[config.mk]
export PLATFORM = ihp-sg13g2
export DESIGN_NAME = fan_speed
export DESIGN_NICKNAME = d
export VERILOG_FILES = /design/src/rtl/fan_speed.sv
export SDC_FILE = /design/constraint.sdc
export NUM_CORES = 1
export LEC_CHECK = 0
export ABC_AREA = 1
export BUFFER_PORTS_ARGS = -buffer_cell sg13g2_buf_2
export CELL_PAD_IN_SITES_DETAIL_PLACEMENT = 0
export CELL_PAD_IN_SITES_GLOBAL_PLACEMENT = 2
export CORE_MARGIN = 24
export CORE_UTILIZATION = 38
export CTS_BUF_LIST = sg13g2_buf_4 sg13g2_buf_8
export DETAILED_ROUTE_END_ITERATION = 8
export GPL_TIMING_DRIVEN = 1
export PLACE_DENSITY_LB_ADDON = 0.1
export SYNTH_ARGS = -nofsm -noshare
export SYNTH_HDL_FRONTEND = slang
export SYNTH_SLANG_ARGS = --single-unit
[constraint.sdc]
create_clock -name clk -period 1.8 [get_ports clk]
set_input_delay 0.27 -clock clk [delete_from_list [all_inputs] [get_ports clk]]
set_output_delay 0.27 -clock clk [all_outputs]
set_load 0.03 [all_outputs]
[src/rtl/fan_speed.sv]
// Fixed-frequency PWM fan-speed generator: period 2**WIDTH clocks, duty speed/2**WIDTH.
// Optional soft start: define FAN_SPEED_RAMP_EN to limit the per-period change to RAMP_STEP.
module fan_speed #(
  parameter int unsigned WIDTH     = 8,
  parameter int unsigned RAMP_STEP = 1
) (
  input  logic             clk,
  input  logic             arst,
  input  logic [WIDTH-1:0] speed,
  output logic             pwm_data
);

  logic [WIDTH-1:0] cnt;
  logic [WIDTH-1:0] cnt_next;
  logic [WIDTH-1:0] speed_q;
  logic [WIDTH-1:0] speed_q_next;
  logic [WIDTH-1:0] speed_target;
  logic             wrap;

  always_comb begin
    cnt_next = cnt + WIDTH'(1);
    wrap     = (cnt == '1);
  end

`ifdef FAN_SPEED_RAMP_EN
  // One extra bit keeps the +/- step comparisons from wrapping.
  logic [WIDTH:0] speed_ext;
  logic [WIDTH:0] applied_ext;
  logic [WIDTH:0] step_ext;

  always_comb begin
    speed_ext    = {1'b0, speed};
    applied_ext  = {1'b0, speed_q};
    step_ext     = (WIDTH+1)'(RAMP_STEP);
    speed_target = speed;
    if (speed_ext > applied_ext + step_ext)
      speed_target = WIDTH'(applied_ext + step_ext);
    else if (speed_ext + step_ext < applied_ext)
      speed_target = WIDTH'(applied_ext - step_ext);
  end
`else
  logic unused_ramp_step;

  always_comb begin
    speed_target     = speed;
    unused_ramp_step = |RAMP_STEP;
  end
`endif

  always_comb begin
    speed_q_next = wrap ? speed_target : speed_q;
  end

  // Output is compared against next-state values so it lines up with cnt.
  always_ff @(posedge clk or posedge arst) begin
    if (arst) begin
      cnt      <= '0;
      speed_q  <= '0;
      pwm_data <= 1'b0;
    end else begin
      cnt      <= cnt_next;
      speed_q  <= speed_q_next;
      pwm_data <= (cnt_next < speed_q_next);
    end
  end

endmodule

==> impl_metrics.json, run 1 <==
{
  "drv_fanout": 0,
  "tapCellCount": 0,
  "worstPathCellList": "nand3_1 -> nor3_2 -> nand4_1 -> buf_2 -> nand2b_1 -> nand2_1 -> nand2_1 -> nand2_1 -> nand2_1 -> nand2_2 -> nand2_2 -> nand2_2 -> nand2_2 -> nand2_2 -> a21oi_2",
  "route.detailed.drc": 0,
  "postRouteAntennaNets": 0,
  "syn_avg_cell_area_um2": 15.66,
  "finalCritPeriodShare_pct": 86.15,
  "ys_types": 19,
  "routed_via_density": 5.161,
  "n_antenna_cell": 0,
  "cts_hold_buf": 0,
  "grt_usage_pct": 3.101,
  "portBuffers": 10,
  "cts.root.buffer_cell": "buf_4",
  "required_ns": 1.87,
  "synth_area_leader_cell": "dfrbpq_1",
  "avgRoutedWirePerCell_um": 20.53,
  "metal4_usage_pct": 0,
  "dpl.hpwl_mm": 1.855,
  "slowest_stage": "dfrbpq_1",
  "grt_pass1_vias": 672,
  "hold_viol_final": 0,
  "reg2regPathDepth": 15,
  "num-fill-cells": 258,
  "syn_to_final_growth_pct": 12.29,
  "finalSetupViolCount": 0,
  "die_y_um": 111.6,
  "worstSetupPathType": "reg2reg",
  "drive_gt1_share_pct": 22.88,
  "synth-xor-area-share_pct": 3.783,
  "path_clk_slew_ns": 0.04,
  "hold_end": "cnt[0]",
  "critPathMaxFanout": 7,
  "power_density_mw_per_mm2": 413.6,
  "cts-htree-levels": 2,
  "syn_nets": 108,
  "final_nets": 127,
  "cpMostUsedCell": "nand2_2",
  "hold_depth": 1,
  "yosysSeqAreaShare_pct": 54.26,
  "core_mm2": 0.003832,
  "drt_iter0_markers": 22,
  "seqCellArea_um2": 832.8,
  "wl_mm": 2.422,
  "grt_antenna_before_repair": 0,
  "min_period_ns": 1.551,
  "die_w_um": 111.6,
  "peakVddDrop_v": 0.002798,
  "arrival_ns": 1.62,
  "cts_tree": "done",
  "r2r-end": "pwm_data",
  "drv_cap": 0,
  "maxSlewHeadroom_pct": 91.75,
  "grt-ovfl-total": 0,
  "synth-seq-cells": 17,
  "ios": 11,
  "synthMuxAreaShare_pct": 1.300,
  "grt_max_degree": 9,
  "critPathMaxStageDelay_ns": 0.22,
  "hp-class": "reg2reg",
  "power.leakage_nw": 133.2,
  "place_congestion": 0.4749,
  "synth_common_cells": "inv_1 (22), dfrbpq_1 (17), nand2_1 (10), nor2_1 (10), nand2b_1 (8)",
  "grt_pass1_wl_mm": 4.039,
  "rsz0062_at_grt": "no",
  "cts_buffer_depth": 2,
  "synth_compound_area_share_pct": 5.430,
  "synth_top_area_share_pct": 54.26,
  "grt.busiest_layer": "Metal2",
  "slew_viol_final": 0,
  "r2r_start": "cnt[1]",
  "worstSetupEndpointType": "flip-flop",
  "max_clock_freq_mhz": 644.8,
  "cts_buffers": 5,
  "syn_area_mm2": 0.001535,
  "placementRows": 16,
  "finalCoreUtilization_pct": 44.98,
  "hold_start": "cnt[0]",
  "synth-simple-area-share_pct": 26.48,
  "ys_warn_count": 1,
  "start_util_pct": 40.06,
  "grtUsagemetal3_pct": 4.978,
  "startpoint_type": "flip-flop",
  "syn_inst": 98,
  "multi_input_area_um2": 567.9,
  "dieArea_mm2": 0.01244,
  "synth_comb_area_leader": "simple AND/OR/NAND/NOR gates",
  "grt_use_metal2_pct": 7.748,
  "synth.area.top_cells": "dfrbpq_1 (54%), inv_1 (7.8%), nand2_1 (4.7%), nand2b_1 (4.7%), nor2_1 (4.7%)",
  "ys.flop_type": "dfrbpq_1",
  "fin_skew_ns": 0.004313,
  "vias": 609,
  "synth_most_common_cell": "inv_1",
  "r2r_slack_ns": 0.25,
  "finalSetupTns_ns": 0,
  "clock_sinks": 17,
  "clk_latency_ns": 0.18,
  "tightest_slew_ns": 0.2068,
  "dr.pass1.iters": 3,
  "status": "finished clean"
}
-- cell usage in the layout (no fill, tap or decap), drive strengths merged --
cell type,netlist,layout
dfrbpq,17,17
and2,1,1
o21ai,4,4
buf,1,18
nor2,11,11
nand2,15,15
nand4,1,1
nand3,4,4
nand2b,8,8
a22oi,3,3
xnor2,2,2
mux2,1,1
a21oi,1,1
xor2,2,2
nor2b,2,2
nor3,3,3
inv,22,25
-- area by class of cell --
cell class / count / share of cell area, %
clock buffer: 5 / 4.211
sequential: 17 / 48.32
clock inverter: 3 / 0.9474
multi-input combinational: 58 / 32.95
inverter: 22 / 6.947
timing repair buffer: 13 / 6.632
-- kinds of logic (layout without fill, tap and decap cells) --
group	Yosys count	in the layout
AO/OA/AOI/OAI	8	8
XOR/XNOR	4	4
buffers and inverters	23	43
flip-flops	17	17
multiplexers	1	1
AND/OR/NAND/NOR	45	45
-- registers in the layout, summed over array words and instances, names as in the netlist --
register and cells:
cnt 8, speed_q 8, pwm_data 1
-- where the power goes --
group,internal [mW],switching [mW],total [mW]
clock,0.107,0.0919,0.199
combinational,0.00896,0.00896,0.0179
sequential,0.496,0.000522,0.496
total,0.611,0.101,0.713
-- what timing repair did --
action / in CTS / in global routing
endpoints found under the setup margin: 0 / 1
gates resized for setup: 0 / 1
setup buffers: 0 / 0
-- through the flow --
step / total power [mW] / worst slack (ns) / std cells / cell area [µm²] / hold WS (ns)
floorplan: 0.5097 / 0.5085 / 98 / 1535 / 0.2721
global placement: 0.5193 / 0.2350 / 110 / 1633 / 0.2877
detailed placement: 0.5195 / 0.2402 / 110 / 1633 / 0.2906
CTS: 0.7187 / 0.1853 / 118 / 1722 / 0.3013
global route: 0.7371 / 0.03756 / 118 / 1724 / 0.2984
finish: 0.7130 / 0.2492 / 118 / 1724 / 0.2971
-- routing by layer --
layer | routed length [µm] | up-vias
Metal5 | 0 | -
Metal4 | 9 | 0
Metal3 | 1095 | 2
Metal2 | 1317 | 260
Metal1 | - | 347
-- worst max-delay path, delay by kind of cell, from the launching register on --
family | cells | cell delay [ns]
compound gates | 1 | 0.05
buf+inv | 1 | 0.15
flops | 1 | 0.22
simple gates | 13 | 1.00
-- worst max path at each step --
stage | start | to | slack [ns]
2_1_floorplan | cnt[1] | pwm_data | 0.51
3_3_place_gp | cnt[1] | pwm_data | 0.23
3_5_place_dp | cnt[1] | pwm_data | 0.24
4_1_cts | cnt[1] | pwm_data | 0.19
5_1_grt | cnt[1] | pwm_data | 0.04
6_report | cnt[1] | pwm_data | 0.25
Power figures use the tool's default switching activity.
==> run 2, diff against run 1 <==
Settings changed: PLACE_DENSITY set to 0.77, PLACE_DENSITY_LB_ADDON 0.1 to unset.
==> impl_metrics.json, run 2 (synthesis gave the netlist of run 1 again) <==
{
  "drv_cap": 0,
  "finalSetupViolCount": 0,
  "cts_resized": 0,
  "peakVddDrop_v": 0.003026,
  "syn_to_final_growth_pct": 12.18,
  "required_ns": 1.87,
  "n_antenna_cell": 0,
  "power_density_mw_per_mm2": 412.2,
  "status": "finished clean",
  "worstSetupPathType": "reg2reg",
  "r2r_slack_ns": 0.25,
  "grt_max_degree": 9,
  "grt_usage_pct": 2.976,
  "maxSlewHeadroom_pct": 91.44,
  "clock_sinks": 17,
  "num-fill-cells": 255,
  "mostFrequentLayoutCells": "inv_1 (25), dfrbpq_1 (17), nand2_1 (10), nor2_1 (10), buf_2 (10)",
  "dr.pass1.iters": 2,
  "placed_cells": 110,
  "route.detailed.drc": 0,
  "arrival_ns": 1.62,
  "cts_tree": "done",
  "dpl.hpwl_mm": 1.854,
  "fin_ws_ns": 0.2473,
  "min_period_ns": 1.553,
  "cts.root.buffer_cell": "buf_4",
  "core_mm2": 0.003832,
  "startpoint_type": "flip-flop",
  "finalCritPeriodShare_pct": 86.26,
  "dieArea_mm2": 0.01244,
  "reg2regPathDepth": 15,
  "finalSetupTns_ns": 0,
  "start_util_pct": 40.06,
  "hold_viol_final": 0,
  "avgRoutedWirePerCell_um": 20.08,
  "die_y_um": 111.6,
  "postRouteAntennaNets": 0,
  "power.leakage_nw": 134.0,
  "drv_fanout": 0,
  "drive_gt1_share_pct": 22.03,
  "wl_metal3_mm": 1.100,
  "slew_viol_final": 0,
  "portBuffers": 10,
  "cts_buffers": 5,
  "hold_depth": 2,
  "ios": 11,
  "clk_latency_ns": 0.18,
  "worstSetupEndpointType": "flip-flop",
  "cts_hold_buf": 0,
  "cts-htree-levels": 2,
  "crit_end": "pwm_data",
  "die_w_um": 111.6,
  "tapCellCount": 0,
  "grt_pass1_vias": 652,
  "cts_buffer_depth": 2,
  "max_clock_freq_mhz": 644.0,
  "grt_pass1_wl_mm": 3.794,
  "wl_metal4_um": 14,
  "path_clk_slew_ns": 0.04,
  "hp-class": "in2reg",
  "fin_skew_ns": 0.003456,
  "largestRegisters": "cnt x8, speed_q x8, pwm_data x1",
  "final_nets": 127,
  "metal2Wirelength_mm": 1.254,
  "drt_iter0_markers": 30,
  "tightest_slew_ns": 0.2146,
  "final_cells": 118,
  "routed_via_density": 5.102,
  "placementRows": 16,
  "place_congestion": 0.4778,
  "post-cts-setup-buffer-count": 0,
  "r2r_start": "cnt[1]",
  "pre_cts_slack_ns": 0.2655,
  "wl_mm": 2.369,
  "grt-ovfl-total": 0,
  "critPathMaxFanout": 8,
  "startpoint": "cnt[1]",
  "final_common_cell": "inv_1",
  "grt_antenna_before_repair": 0,
  "vias": 602,
  "rsz0062_at_grt": "no",
  "r2r-end": "pwm_data",
  "fin_total_pwr_uw": 709.8
}
-- run 2: power breakdown --
group / switching [mW] / internal [mW]
logic: 0.00876 / 0.00896
registers: 0.000428 / 0.496
clock network: 0.0889 / 0.107
-- run 2: per-layer routing --
metal | track usage [%] | up-vias | share of wire [%]
Metal4 | 0 | 0 | 0.59
Metal5 | 0 | - | 0
Metal2 | 7.173 | 249 | 53
Metal1 | - | 351 | -
Metal3 | 4.978 | 2 | 46
-- run 2: worst min path at each step --
stage | end | slack (ns) | from
final | speed_q[7] | 0.30 | speed[7]
after global routing | speed_q[7] | 0.29 | speed[7]
after CTS | speed_q[7] | 0.30 | speed[7]
after detailed placement | cnt[3] | 0.31 | cnt[3]
after global placement | pwm_data | 0.30 | speed_q[7]
after floorplan | cnt[0] | 0.27 | cnt[0]
-- run 2: layout make-up --
type                    instances  area, µm²  area share [%]
repair buffers                 13      112.5           6.533
multi-input cells              58      567.9           32.98
clock inverters                 3      16.33          0.9484
flip-flops and latches         17      832.8           48.37
inverters                      22      119.8           6.955
clock buffers                   5      72.58           4.215
-- run 2: worst max-delay path: stages (launching register included) --
cell and delay [ns]:
dfrbpq_1 0.21, nand3_1 0.18, nor3_2 0.15, nand4_1 0.11, buf_1 0.18, nand2b_1 0.07
nand2_1 0.10, nand2_1 0.06, nand2_1 0.06, nand2_1 0.05, nand2_2 0.05, nand2_2 0.03
nand2_2 0.05, nand2_2 0.03, nand2_2 0.04, a21oi_2 0.05
-- run 2: stage by stage --
stage	hold slack, ns	cell area (µm²)	utilization (%)
floorplan	0.2721	1535	-
global placement	0.3046	1633	42.61
detailed placement	0.3098	1633	42.61
CTS	0.2952	1722	44.93
global route	0.2863	1722	44.93
finish	0.2989	1722	44.93
==> run 3, diff against run 2 <==
Settings changed: SETUP_SLACK_MARGIN set to 0.5.
==> impl_metrics.json, run 3 (synthesis gave the netlist of run 1 again) <==
{
  "status": "finished clean",
  "multi_input_area_um2": 598.8,
  "peakVddDrop_v": 0.002621,
  "cts.root.buffer_cell": "buf_4",
  "rsz0062_at_grt": "yes",
  "wl_metal3_mm": 1.165,
  "hp-class": "in2reg",
  "dr.pass1.iters": 3,
  "min_period_ns": 1.380,
  "drv_fanout": 0,
  "syn_to_final_growth_pct": 27.66,
  "grt-ovfl-total": 0,
  "routed_via_density": 5.070,
  "place_area_mm2": 0.001633,
  "wl_mm": 2.669,
  "reg2regPathDepth": 17,
  "seqCellArea_um2": 840.1,
  "placementRows": 16,
  "num-fill-cells": 238,
  "cts-htree-levels": 2,
  "maxSlewHeadroom_pct": 91.43,
  "critPathMaxFanout": 3,
  "clock_sinks": 17,
  "drt_iter0_markers": 50,
  "portBuffers": 10,
  "vias": 725,
  "worstSetupPathType": "reg2reg",
  "max_clock_freq_mhz": 724.6,
  "die_w_um": 111.6,
  "fin_ws_ns": 0.4199,
  "power_density_mw_per_mm2": 362.8,
  "postRouteAntennaNets": 0,
  "route.detailed.drc": 0,
  "arrival_ns": 1.45,
  "hold_viol_final": 0,
  "finalCritPeriodShare_pct": 76.67,
  "avgRoutedWirePerCell_um": 18.66,
  "n_antenna_cell": 0,
  "ios": 11,
  "r2r-end": "pwm_data",
  "grt_max_degree": 9,
  "hold_depth": 2,
  "die_y_um": 111.6,
  "grt_usage_pct": 3.383,
  "largestRegisters": "cnt x8, speed_q x8, pwm_data x1",
  "pre_cts_slack_ns": 0.2655,
  "finalInstanceArea_mm2": 0.001960,
  "r2r_slack_ns": 0.42,
  "startpoint_type": "flip-flop",
  "whs_ns": 0.2991,
  "place_congestion": 0.4778,
  "clk_latency_ns": 0.18,
  "cts_tree": "done",
  "core_mm2": 0.003832,
  "path_clk_slew_ns": 0.04,
  "cts_buffer_depth": 2,
  "cts_buffers": 5,
  "dieArea_mm2": 0.01244,
  "r2r_start": "cnt[1]",
  "grt_antenna_before_repair": 0,
  "power.leakage_nw": 123.5,
  "crit_end": "pwm_data",
  "slew_viol_final": 0,
  "fin_skew_ns": 0.002292,
  "dpl.hpwl_mm": 1.854,
  "metal2Wirelength_mm": 1.465,
  "final_nets": 152,
  "finalSetupTns_ns": 0,
  "start_util_pct": 40.06,
  "startpoint": "cnt[1]",
  "drv_cap": 0,
  "grt_pass1_vias": 756,
  "tapCellCount": 0,
  "finalSetupViolCount": 0,
  "wl_metal4_um": 38,
  "grt_pass1_wl_mm": 4.363,
  "tightest_slew_ns": 0.2149,
  "mostFrequentLayoutCells": "inv_1 (23), buf_1 (23), buf_2 (14), dfrbpq_1 (13), nand2_2 (9)",
  "required_ns": 1.87,
  "worstSetupEndpointType": "flip-flop",
  "cts_hold_buf": 0,
  "drive_gt1_share_pct": 32.17
}
[run 3: changes by cell type in the layout (fill, tap and decap cells not counted), sizes merged]
cell  change
buf      +25
[run 3: report_power, final]
part           switching, mW  total (mW)  internal [mW]
registers           0.000429       0.498          0.497
clock network         0.0887       0.196          0.107
logic                0.00881      0.0178        0.00896
total                 0.0980       0.711          0.613
[run 3: worst min path at each step]
stage	end	start	slack (ns)
2_1_floorplan	cnt[0]	cnt[0]	0.27
3_3_place_gp	pwm_data	speed_q[7]	0.30
3_5_place_dp	cnt[3]	cnt[3]	0.31
4_1_cts	speed_q[7]	speed[7]	0.30
5_1_grt	speed_q[7]	speed[7]	0.28
6_report	speed_q[7]	speed[7]	0.30
[run 3: per-stage QoR]
stage                     power [mW]  util (%)  instances
after global routing          0.7358     51.14        143
after global placement        0.5189     42.61        110
after CTS                     0.7171     50.90        143
after floorplan               0.5097         -         98
final                         0.7110     51.14        143
after detailed placement      0.5192     42.61        110
[run 3: critical path: stages, from the launching register on]
cell and delay [ns]:
dfrbpq_2 0.20, nand3_1 0.13, buf_1 0.10, buf_1 0.07
buf_1 0.07, buf_1 0.06, buf_2 0.08, and2_2 0.09
inv_2 0.04, nor2b_2 0.09, nor2_1 0.04, nand2_1 0.04
nand2_2 0.05, nand2_2 0.03, nand2_2 0.05, nand2_2 0.03
nand2_2 0.04, a21oi_2 0.05
[run 3: layer usage]
layer	global-route usage, %	vias to the layer above	share of wire [%]
Metal2	8.516	314	55
Metal3	5.386	11	44
Metal4	0	0	1.4
Metal1	-	400	-
Metal5	0	-	0
[run 3: final cells by class]
type                            count  area share (%)
Timing Repair Buffer               38           15.74
Multi-Input combinational cell     58           30.56
Clock inverter                      3          0.8333
Sequential cell                    17           42.87
Clock buffer                        5           3.704
Inverter                           22           6.296
[run 3: timing repair]
action,4_1_cts,5_1_grt
gates resized for setup,15,5
hold endpoints to repair,0,0
setup buffers,25,0
pin swaps,7,4
endpoints found under the setup margin,1,2
